==> src/rtl/operand_fetch_stage.sv <==
`default_nettype none
// ============================================================================
//  Module      : operand_fetch_stage
//  Description : ID/EX boundary stage. Drives the register file read
//                addresses, resolves RAW hazards by forwarding from EX, MEM
//                and WB (in that priority), detects load-use hazards and
//                inserts a one-cycle bubble, and registers the resolved
//                operands plus control into the EX pipeline register with a
//                valid/ready stall handshake and a flush.
//  Optional    : `define OF_PERF_CNT_EN to enable the saturating load-use
//                stall counter on stall_count (otherwise it is tied to 0).
//  Ports       : clk/reset            - clock, async active-high reset
//                id_*                 - decoded instruction from ID
//                rf_op1/rf_op2        - register file read addresses (comb)
//                rf_rdData1/2         - register file read data (comb)
//                ex_*/mem_*/wb_*      - forwarding sources in later stages
//                ex_ready, flush      - EX back-pressure, pipeline kill
//                stall_out            - hold IF/ID this cycle (comb)
//                of_*                 - EX pipeline register outputs
//                stall_count          - load-use bubble counter
//  Revision    : 1.0 - initial release
// ============================================================================
module operand_fetch_stage #(
    parameter int DATA_W = 32,
    parameter int REG_AW = 4,
    parameter int CTRL_W = 8
) (
    input  logic              clk,
    input  logic              reset,
    input  logic              id_valid,
    input  logic [REG_AW-1:0] id_src1,
    input  logic [REG_AW-1:0] id_src2,
    input  logic              id_use1,
    input  logic              id_use2,
    input  logic [REG_AW-1:0] id_dst,
    input  logic              id_wr_en,
    input  logic              id_is_load,
    input  logic [CTRL_W-1:0] id_ctrl,
    output logic [REG_AW-1:0] rf_op1,
    output logic [REG_AW-1:0] rf_op2,
    input  logic [DATA_W-1:0] rf_rdData1,
    input  logic [DATA_W-1:0] rf_rdData2,
    input  logic [REG_AW-1:0] ex_dst,
    input  logic [REG_AW-1:0] mem_dst,
    input  logic [REG_AW-1:0] wb_dst,
    input  logic              ex_wr_en,
    input  logic              mem_wr_en,
    input  logic              wb_wr_en,
    input  logic              ex_is_load,
    input  logic [DATA_W-1:0] ex_result,
    input  logic [DATA_W-1:0] mem_result,
    input  logic [DATA_W-1:0] wb_data,
    input  logic              ex_ready,
    input  logic              flush,
    output logic              stall_out,
    output logic              of_valid,
    output logic [DATA_W-1:0] of_a,
    output logic [DATA_W-1:0] of_b,
    output logic [REG_AW-1:0] of_dst,
    output logic              of_wr_en,
    output logic              of_is_load,
    output logic [CTRL_W-1:0] of_ctrl,
    output logic [31:0]       stall_count
);

    // Registers 14 and 15 are write-protected: they never forward and never
    // create hazards, so sources naming them always read the file directly.
    localparam logic [REG_AW-1:0] PROT_BASE = REG_AW'(14);

    assign rf_op1 = id_src1;
    assign rf_op2 = id_src2;

    logic prot1, prot2;
    assign prot1 = (id_src1 >= PROT_BASE);
    assign prot2 = (id_src2 >= PROT_BASE);

    // A match requires an unprotected source; equal dst then cannot be
    // protected either, so the dst-side protection is implied.
    logic ex_hit1, mem_hit1, wb_hit1;
    logic ex_hit2, mem_hit2, wb_hit2;
    assign ex_hit1  = ex_wr_en  && (ex_dst  == id_src1) && !prot1;
    assign mem_hit1 = mem_wr_en && (mem_dst == id_src1) && !prot1;
    assign wb_hit1  = wb_wr_en  && (wb_dst  == id_src1) && !prot1;
    assign ex_hit2  = ex_wr_en  && (ex_dst  == id_src2) && !prot2;
    assign mem_hit2 = mem_wr_en && (mem_dst == id_src2) && !prot2;
    assign wb_hit2  = wb_wr_en  && (wb_dst  == id_src2) && !prot2;

    logic [DATA_W-1:0] opa, opb;
    always_comb begin
        opa = rf_rdData1;
        if (ex_hit1)       opa = ex_result;
        else if (mem_hit1) opa = mem_result;
        else if (wb_hit1)  opa = wb_data;

        opb = rf_rdData2;
        if (ex_hit2)       opb = ex_result;
        else if (mem_hit2) opb = mem_result;
        else if (wb_hit2)  opb = wb_data;
    end

    // A load in EX cannot forward yet; an instruction that really reads its
    // destination must wait one cycle and pick it up from MEM.
    logic hazard;
    assign hazard = id_valid && ex_is_load &&
                    ((id_use1 && ex_hit1) || (id_use2 && ex_hit2));

    logic valid_q, valid_d;
    logic [DATA_W-1:0] a_q, a_d, b_q, b_d;
    logic [REG_AW-1:0] dst_q, dst_d;
    logic              wr_en_q, wr_en_d, is_load_q, is_load_d;
    logic [CTRL_W-1:0] ctrl_q, ctrl_d;

    logic hold, bubble;
    assign hold   = !flush && !ex_ready && valid_q;
    assign bubble = !flush && !hold && hazard;

    // Reset drives the state registers to zero, but hazard is purely
    // combinational from inputs, so gate it explicitly here.
    assign stall_out = !reset && (hold || bubble);

    always_comb begin
        valid_d   = valid_q;
        a_d       = a_q;
        b_d       = b_q;
        dst_d     = dst_q;
        wr_en_d   = wr_en_q;
        is_load_d = is_load_q;
        ctrl_d    = ctrl_q;
        if (flush || bubble) begin
            valid_d = 1'b0;
        end else if (!hold) begin
            valid_d   = id_valid;
            a_d       = opa;
            b_d       = opb;
            dst_d     = id_dst;
            wr_en_d   = id_wr_en;
            is_load_d = id_is_load;
            ctrl_d    = id_ctrl;
        end
    end

    always_ff @(posedge clk or posedge reset) begin
        if (reset) begin
            valid_q   <= 1'b0;
            a_q       <= '0;
            b_q       <= '0;
            dst_q     <= '0;
            wr_en_q   <= 1'b0;
            is_load_q <= 1'b0;
            ctrl_q    <= '0;
        end else begin
            valid_q   <= valid_d;
            a_q       <= a_d;
            b_q       <= b_d;
            dst_q     <= dst_d;
            wr_en_q   <= wr_en_d;
            is_load_q <= is_load_d;
            ctrl_q    <= ctrl_d;
        end
    end

    assign of_valid   = valid_q;
    assign of_a       = a_q;
    assign of_b       = b_q;
    assign of_dst     = dst_q;
    assign of_wr_en   = wr_en_q;
    assign of_is_load = is_load_q;
    assign of_ctrl    = ctrl_q;

`ifdef OF_PERF_CNT_EN
    logic [31:0] cnt_q, cnt_d;
    always_comb begin
        cnt_d = cnt_q;
        if (bubble && (cnt_q != 32'hFFFF_FFFF)) cnt_d = cnt_q + 32'd1;
    end
    always_ff @(posedge clk or posedge reset) begin
        if (reset) cnt_q <= 32'd0;
        else       cnt_q <= cnt_d;
    end
    assign stall_count = cnt_q;
`else
    assign stall_count = 32'd0;
`endif

endmodule
`default_nettype wire
==> config.mk <==
export PLATFORM = asap7
export DESIGN_NAME = operand_fetch_stage
export DESIGN_NICKNAME = d
export VERILOG_FILES = /design/src/rtl/operand_fetch_stage.sv
export SDC_FILE = /design/constraint.sdc
export NUM_CORES = 1
export LEC_CHECK = 0
export BUFFER_PORTS_ARGS = -buffer_cell BUFx2_ASAP7_75t_R
export CAP_MARGIN = 30
export CORE_AREA = 1 1 14.6 14.8
export CORNER = TC
export DETAILED_ROUTE_END_ITERATION = 12
export DIE_AREA = 0 0 15.6 15.8
export MAX_ROUTING_LAYER = M5
export PLACE_DENSITY = 0.95
export SYNTH_ARGS = -nofsm -noshare
export SYNTH_HDL_FRONTEND = slang
export SYNTH_SLANG_ARGS = --single-unit
==> constraint.sdc <==
# times in ps, capacitances in fF
create_clock -name clk -period 555 [get_ports clk]
set_input_delay 83.25 -clock clk [delete_from_list [all_inputs] [get_ports clk]]
set_output_delay 83.25 -clock clk [all_outputs]
set_load 5 [all_outputs]
==> reports/qor.csv, run 1 <==
metric,value,unit
crit_path_end_kind,primary output,
wl_m2,855,µm
critPathKind,in2out,
avgSynthCellArea,0.121,µm²
ys_async_sr_fraction,100,%
synth_warnings,1,
synthCells,816,
crit_path_frequent_cell,BUFx2,
ctsResizeCount,0,
grt_start_max_net_pins,61,
power_frac_clock,20.7,%
synth_top_area_share,30.3,%
internal_power,0.335,mW
route.m4.wl,494,µm
worstPathArrival,324,ps
layout_min_cycle_time,407,ps
synthFlopType,DFFASRHQNx1,
peakVddDrop,1.86,mV
final-hold-violation-count,0,
ys_seq_elements,79,
die-area,246,µm²
vias_per_cell,7.26,
stdcell_count,1238,
slew_viol_final,0,
die_height,15.8,µm
pin_count,325,
p_switching,0.219,mW
h-tree-depth,3,
postCtsSetupBuffers,0,
path_delay_family,simple AND/OR/NAND/NOR gates,
critPathRequiredTime,472,ps
critPathSlowestCell,AND2x4,
startpoint_type,primary input,
drtPass1Iterations,4,
drive_above_1_share,51.8,%
p_leak,94.4,nW
clkLatencyLatePin,66,ps
synth.cell_area,99.0,µm²
rows,50,
yosysSeqAreaShare,30.3,%
drv_cap,0,
netSwitchingFraction,39.5,%
drt_iter0_markers,242,
n_antenna_cell,0,
synth_area_leaders,"DFFASRHQNx1 30%, OA21x2 22%, NAND2x1 7.9%, BUFx2 6.3%, AO21x1 5.9%",
core,183,µm²
port_buffers,292,
rsz0062_at_grt,false,
crit_path_cell_trace,BUFx2 > XNOR2x2 > AND4x1 > AND2x4 > AO32x1 > INVx1 > AOI21x1 > BUFx2,
initial_core_util,54.1,%
synth.distinct_cells,29,
clk_pin_slew,28,ps
p_per_area,4550,nW/µm²
clock_path_buffers,2,
wl_per_cell,2.35,µm
nNetsFinal,1338,
fmax,2.45,GHz
ant_nets,0,
cts_tree,done,
clockRootBuffer,BUFx4,
cp_max_fo,34,
gp_congestion,0.680,
final_common_cell,BUFx2,
grt_use_total,18.2,%
drc,0,
final_cell_mix,"292 x BUFx2, 210 x OA21x2, 89 x NAND2x1",
cts_inserted_buffers,9,
seq_power_share,34.5,%
skew,5.09,ps
grt_pass1_wl,4350,µm
status,"complete, no violations",
worstMarginPinSlew,260,ps
pwr-share-comb,44.8,%
first_global_vias,8613,
clock-sinks,79,
hold_class,in2async,
yosys.area.top_type,DFFASRHQNx1,
area_growth,23.1,%
tns,0,ps
path_buf_inv,3,
max_slew_margin,18.6,%
die_w,15.6,µm
hpwl,2200,µm
hold_buffers,0,
route.m3.wl,1330,µm
gr-total-overflow,0,
setup_viol_count_final,0,
max_stage_delay,47,ps
vias,8982,
dp_cells,1222,
wirelength,2910,µm
period_share,73.4,%
-- area by class of cell --
class / instances / area, µm²
multi-input combinational: 545 / 55.8
clock buffer: 11 / 1.33
fill: 972 / 61.1
clock inverter: 5 / 0.467
tie: 111 / 4.86
inverter: 82 / 3.60
tap: 100 / 2.92
timing repair buffer: 305 / 22.9
sequential: 79 / 29.9
-- cells in the mapped netlist (13+ instances only) --
cell and number:
XNOR2x2 15, OA21x2 210, BUFx6f 13, AND2x2 38, AND3x1 37, AO221x1 32, BUFx2 85, AO22x1 32
AO21x1 67, INVx1 82, DFFASRHQNx1 79, NAND2x1 89
-- power groups by stage --
stage	sequential, mW	clock, mW	combinational (mW)
3_3_place_gp	0.195	0	0.243
2_1_floorplan	0.193	0	0.189
5_1_grt	0.193	0.120	0.257
4_1_cts	0.191	0.114	0.247
3_5_place_dp	0.195	0	0.247
6_report	0.191	0.115	0.248
-- flip-flops by register name (all words and copies together) (netlist names) --
name / cells
of_is_load: 1
of_ctrl: 8
of_dst: 4
of_b: 32
of_wr_en: 1
of_a: 32
of_valid: 1
-- final timing paths --
| kind | startpoint | endpoint | slack, ps | cells past startpoint |
|---|---|---|---|---|
| worst max register to register | of_valid | of_a[16] | 222 | 6 |
| min in group clk | id_wr_en | of_wr_en | 34 | 2 |
| worst min-delay path | reset | of_valid | 14 | 2 |
| max in group asynchronous | reset | of_a[15] | 392 | 4 |
| worst min register to register | of_is_load | of_is_load | 70 | 2 |
| worst max-delay path | id_src1[3] | stall_out | 148 | 8 |
-- routing by layer --
layer | share of wire, % | vias up | global-route usage, %
M2 | 29 | 4498 | 28.5
M5 | 8.1 | 0 | 6.85
M1 | - | 3276 | -
M6 | 0 | 0 | -
M7 | 0 | - | -
M3 | 46 | 972 | 27.5
M4 | 17 | 236 | 6.03
-- kinds of logic after synthesis --
| family | synth area share, % |
|---|---|
| xor gates and xnor gates | 2.95 |
| other | 0.0884 |
| buffers and inverters | 13.3 |
| AOI/OAI and AO/OA | 37.4 |
| DFF | 30.3 |
| and+or+nand+nor | 16.0 |
-- through the flow --
step           hold slack, ps  worst slack, ps  util, %  power (mW)  cell area [µm²]
6_report                 13.7              148     66.6       0.554              122
5_1_grt                  9.83              142     66.6       0.569              122
4_1_cts                  12.0              149     66.6       0.553              122
3_5_place_dp             70.7              115     65.6       0.442              120
3_3_place_gp             70.7              119     65.4       0.438              120
2_1_floorplan            68.7              214        -       0.382              104
No activity file was read; power rests on OpenSTA's default activity.
==> run 2, diff against run 1 <==
==> config.mk (replaced) <==
export PLATFORM = asap7
export DESIGN_NAME = operand_fetch_stage
export DESIGN_NICKNAME = d
export VERILOG_FILES = /design/src/rtl/operand_fetch_stage.sv
export SDC_FILE = /design/constraint.sdc
export NUM_CORES = 1
export LEC_CHECK = 0
export ABC_AREA = 1
export BUFFER_PORTS_ARGS = -buffer_cell BUFx2_ASAP7_75t_R
export CAP_MARGIN = 30
export CORE_AREA = 1 1 16.6 16.8
export CORNER = TC
export DETAILED_ROUTE_END_ITERATION = 12
export DIE_AREA = 0 0 17.6 17.8
export MAX_ROUTING_LAYER = M5
export PLACE_DENSITY = 0.91
export SYNTH_ARGS = -nofsm -noshare
export SYNTH_HDL_FRONTEND = slang
export SYNTH_SLANG_ARGS = --single-unit
==> constraint.sdc (replaced) <==
# times in ps, capacitances in fF
create_clock -name clk -period 413 [get_ports clk]
set_input_delay 61.95 -clock clk [delete_from_list [all_inputs] [get_ports clk]]
set_output_delay 61.95 -clock clk [all_outputs]
set_load 5 [all_outputs]
==> reports/qor.csv, run 2 <==
metric,value,unit,change
register_area,29.9,µm²,unchanged
worstPathArrival,281,ps,-44 ps
stdcell_count,1571,,+27%
multi_input_area,78.7,µm²,+41%
fillers,1252,,+29%
clk_pin_slew,25,ps,-3 ps
period_share,82.9,%,
drive_above_1_share,26.0,%,-26 points
port_buffers,292,,unchanged
slew_viol_final,0,,unchanged
setup_viol_count_final,0,,unchanged
grt_pass1_wl,5440,µm,+25%
die-area,313,µm²,+27%
synth_area_leaders,"DFFASRHQNx1 23%, AOI21x1 18%, OAI21x1 13%, NAND2x1 12%, NOR3x1 8.5%",,
route.m4.wl,530,µm,+7.3%
vias,10900,,+21%
p_leak,105,nW,+11%
ctsResizeCount,0,,unchanged
hold_class,in2reg,,
stdcell_area,154,µm²,+26%
first_global_vias,10700,,+24%
hold_start,id_ctrl[0],,
wl_m2,1090,µm,+27%
dp_cells,1555,,+27%
p_total,0.795,mW,+43%
vias_per_cell,6.94,,-4.3%
pin_count,325,,unchanged
ys_async_sr_fraction,100,%,unchanged
cp_max_fo,7,,-79%
clockRootBuffer,BUFx4,,
synthCells,1129,,+38%
skew,5.07,ps,-0.0195 ps
clock-sinks,79,,unchanged
rsz0062_at_grt,false,,
rows,58,,+16%
yosysSeqAreaShare,23.3,%,-6.9 points
n_antenna_cell,0,,unchanged
wirelength,3490,µm,+20%
die_height,17.8,µm,+13%
fmax,2.92,GHz,
initial_core_util,52.7,%,-1.4 points
yosys.area.top_type,DFFASRHQNx1,,
grt_use_total,17.7,%,-0.53 points
synthFlopType,DFFASRHQNx1,,
hold_buffers,0,,unchanged
hold_depth,3,,
gp_congestion,0.655,,-3.6%
max_slew_margin,18.3,%,-0.35 points
die_w,17.6,µm,+13%
crit_path_end_kind,primary output,,
critPathKind,in2out,,
hpwl,2720,µm,+24%
core,244,µm²,+33%
layout_min_cycle_time,343,ps,
grt_start_max_net_pins,80,,+31%
final_cell_mix,"294 x BUFx2, 220 x INVx1, 193 x AOI21x1",,
drtPass1Iterations,4,,unchanged
drv_cap,0,,unchanged
wl_per_cell,2.22,µm,-5.6%
p_per_area,5170,nW/µm²,+14%
avgSynthCellArea,0.114,µm²,-6.3%
drc,0,,unchanged
place_area,152,µm²,+27%
startpoint,id_src1[1],,
synth.cell_area,128,µm²,+30%
gr-total-overflow,0,,unchanged
drt_iter0_markers,167,,-31%
synth_top_area_share,23.3,%,-6.9 points
postCtsSetupBuffers,0,,unchanged
status,"complete, no violations",,
final-hold-violation-count,0,,unchanged
r2r-start,of_valid,,
tns,0,ps,unchanged
r2r_cells,6,,unchanged
synth.distinct_cells,26,,-10%
cts_inserted_buffers,9,,unchanged
route.m3.wl,1660,µm,+25%
ant_nets,0,,unchanged
clkLatencyLatePin,65,ps,about the same
startpoint_type,primary input,,
area_growth,19.8,%,
clock_path_buffers,2,,unchanged
synth_warnings,1,,unchanged
ys_seq_elements,79,,unchanged
final_common_cell,BUFx2,,
cts_tree,done,,
nNetsFinal,1655,,+24%
critPathRequiredTime,351,ps,-121 ps
h-tree-depth,3,,unchanged
synthTopCellsByCount,"223 x INVx1, 193 x AOI21x1, 169 x NAND2x1, 145 x OAI21x1, 111 x BUFx2",,
synth_most_common_cell,INVx1,,
worstMarginPinSlew,261,ps,+1.12 ps
whs,15.1,ps,+1.43 ps
peakVddDrop,2.32,mV,+24%
run 2: cell type report:
type / instances / share of cell area (%)
flip-flops and latches: 79 / 19.5
inverters: 226 / 6.49
multi-input cells: 698 / 51.2
tie cells: 111 / 3.16
clock buffers: 14 / 0.987
clock inverters: 2 / 0.104
well taps: 116 / 2.20
repair buffers: 325 / 16.3
run 2: cells by family after synthesis:
group,share of synthesized area (%)
buf+inv,15.2
compound gates,30.9
simple gates,27.2
flops,23.3
xor+xnor,3.27
other cells,0.0682
run 2: worst max-delay path, stage by stage:
cell and delay (ps):
BUFx2 27, XOR2x2 42, NOR2x1 14, NAND2x1 20, NOR3x1 17, NOR2x1 16
OAI21x1 22, AND2x2 29, BUFx2 27
run 2: path summary, 6_finish.rpt:
check | to | slack, ps
max in group asynchronous | of_a[18] | 326
min in group asynchronous | of_a[29] | 33
min | of_ctrl[0] | 15
max | stall_out | 70
max reg2reg | of_wr_en | 143
min reg2reg | of_b[16] | 65
run 2: report_power, final:
part | internal [mW] | switching, mW
combinational | 0.135 | 0.284
clock | 0.0666 | 0.0810
sequential | 0.219 | 0.00912
run 2: layer usage:
metal / vias up / track usage [%] / share of wire (%)
M1: 4052 / - / -
M2: 5682 / 29.9 / 31
M3: 951 / 27.2 / 48
M4: 222 / 4.20 / 15
M5: 0 / 5.15 / 6.1
M6: 0 / - / 0
M7: - / - / 0
run 2: metrics by stage:
step	util (%)	setup WS (ps)
6_report	63.1	70.5
5_1_grt	63.1	64.4
4_1_cts	63.1	71.7
3_5_place_dp	62.4	63.7
3_3_place_gp	62.4	71.3
2_1_floorplan	-	55.9
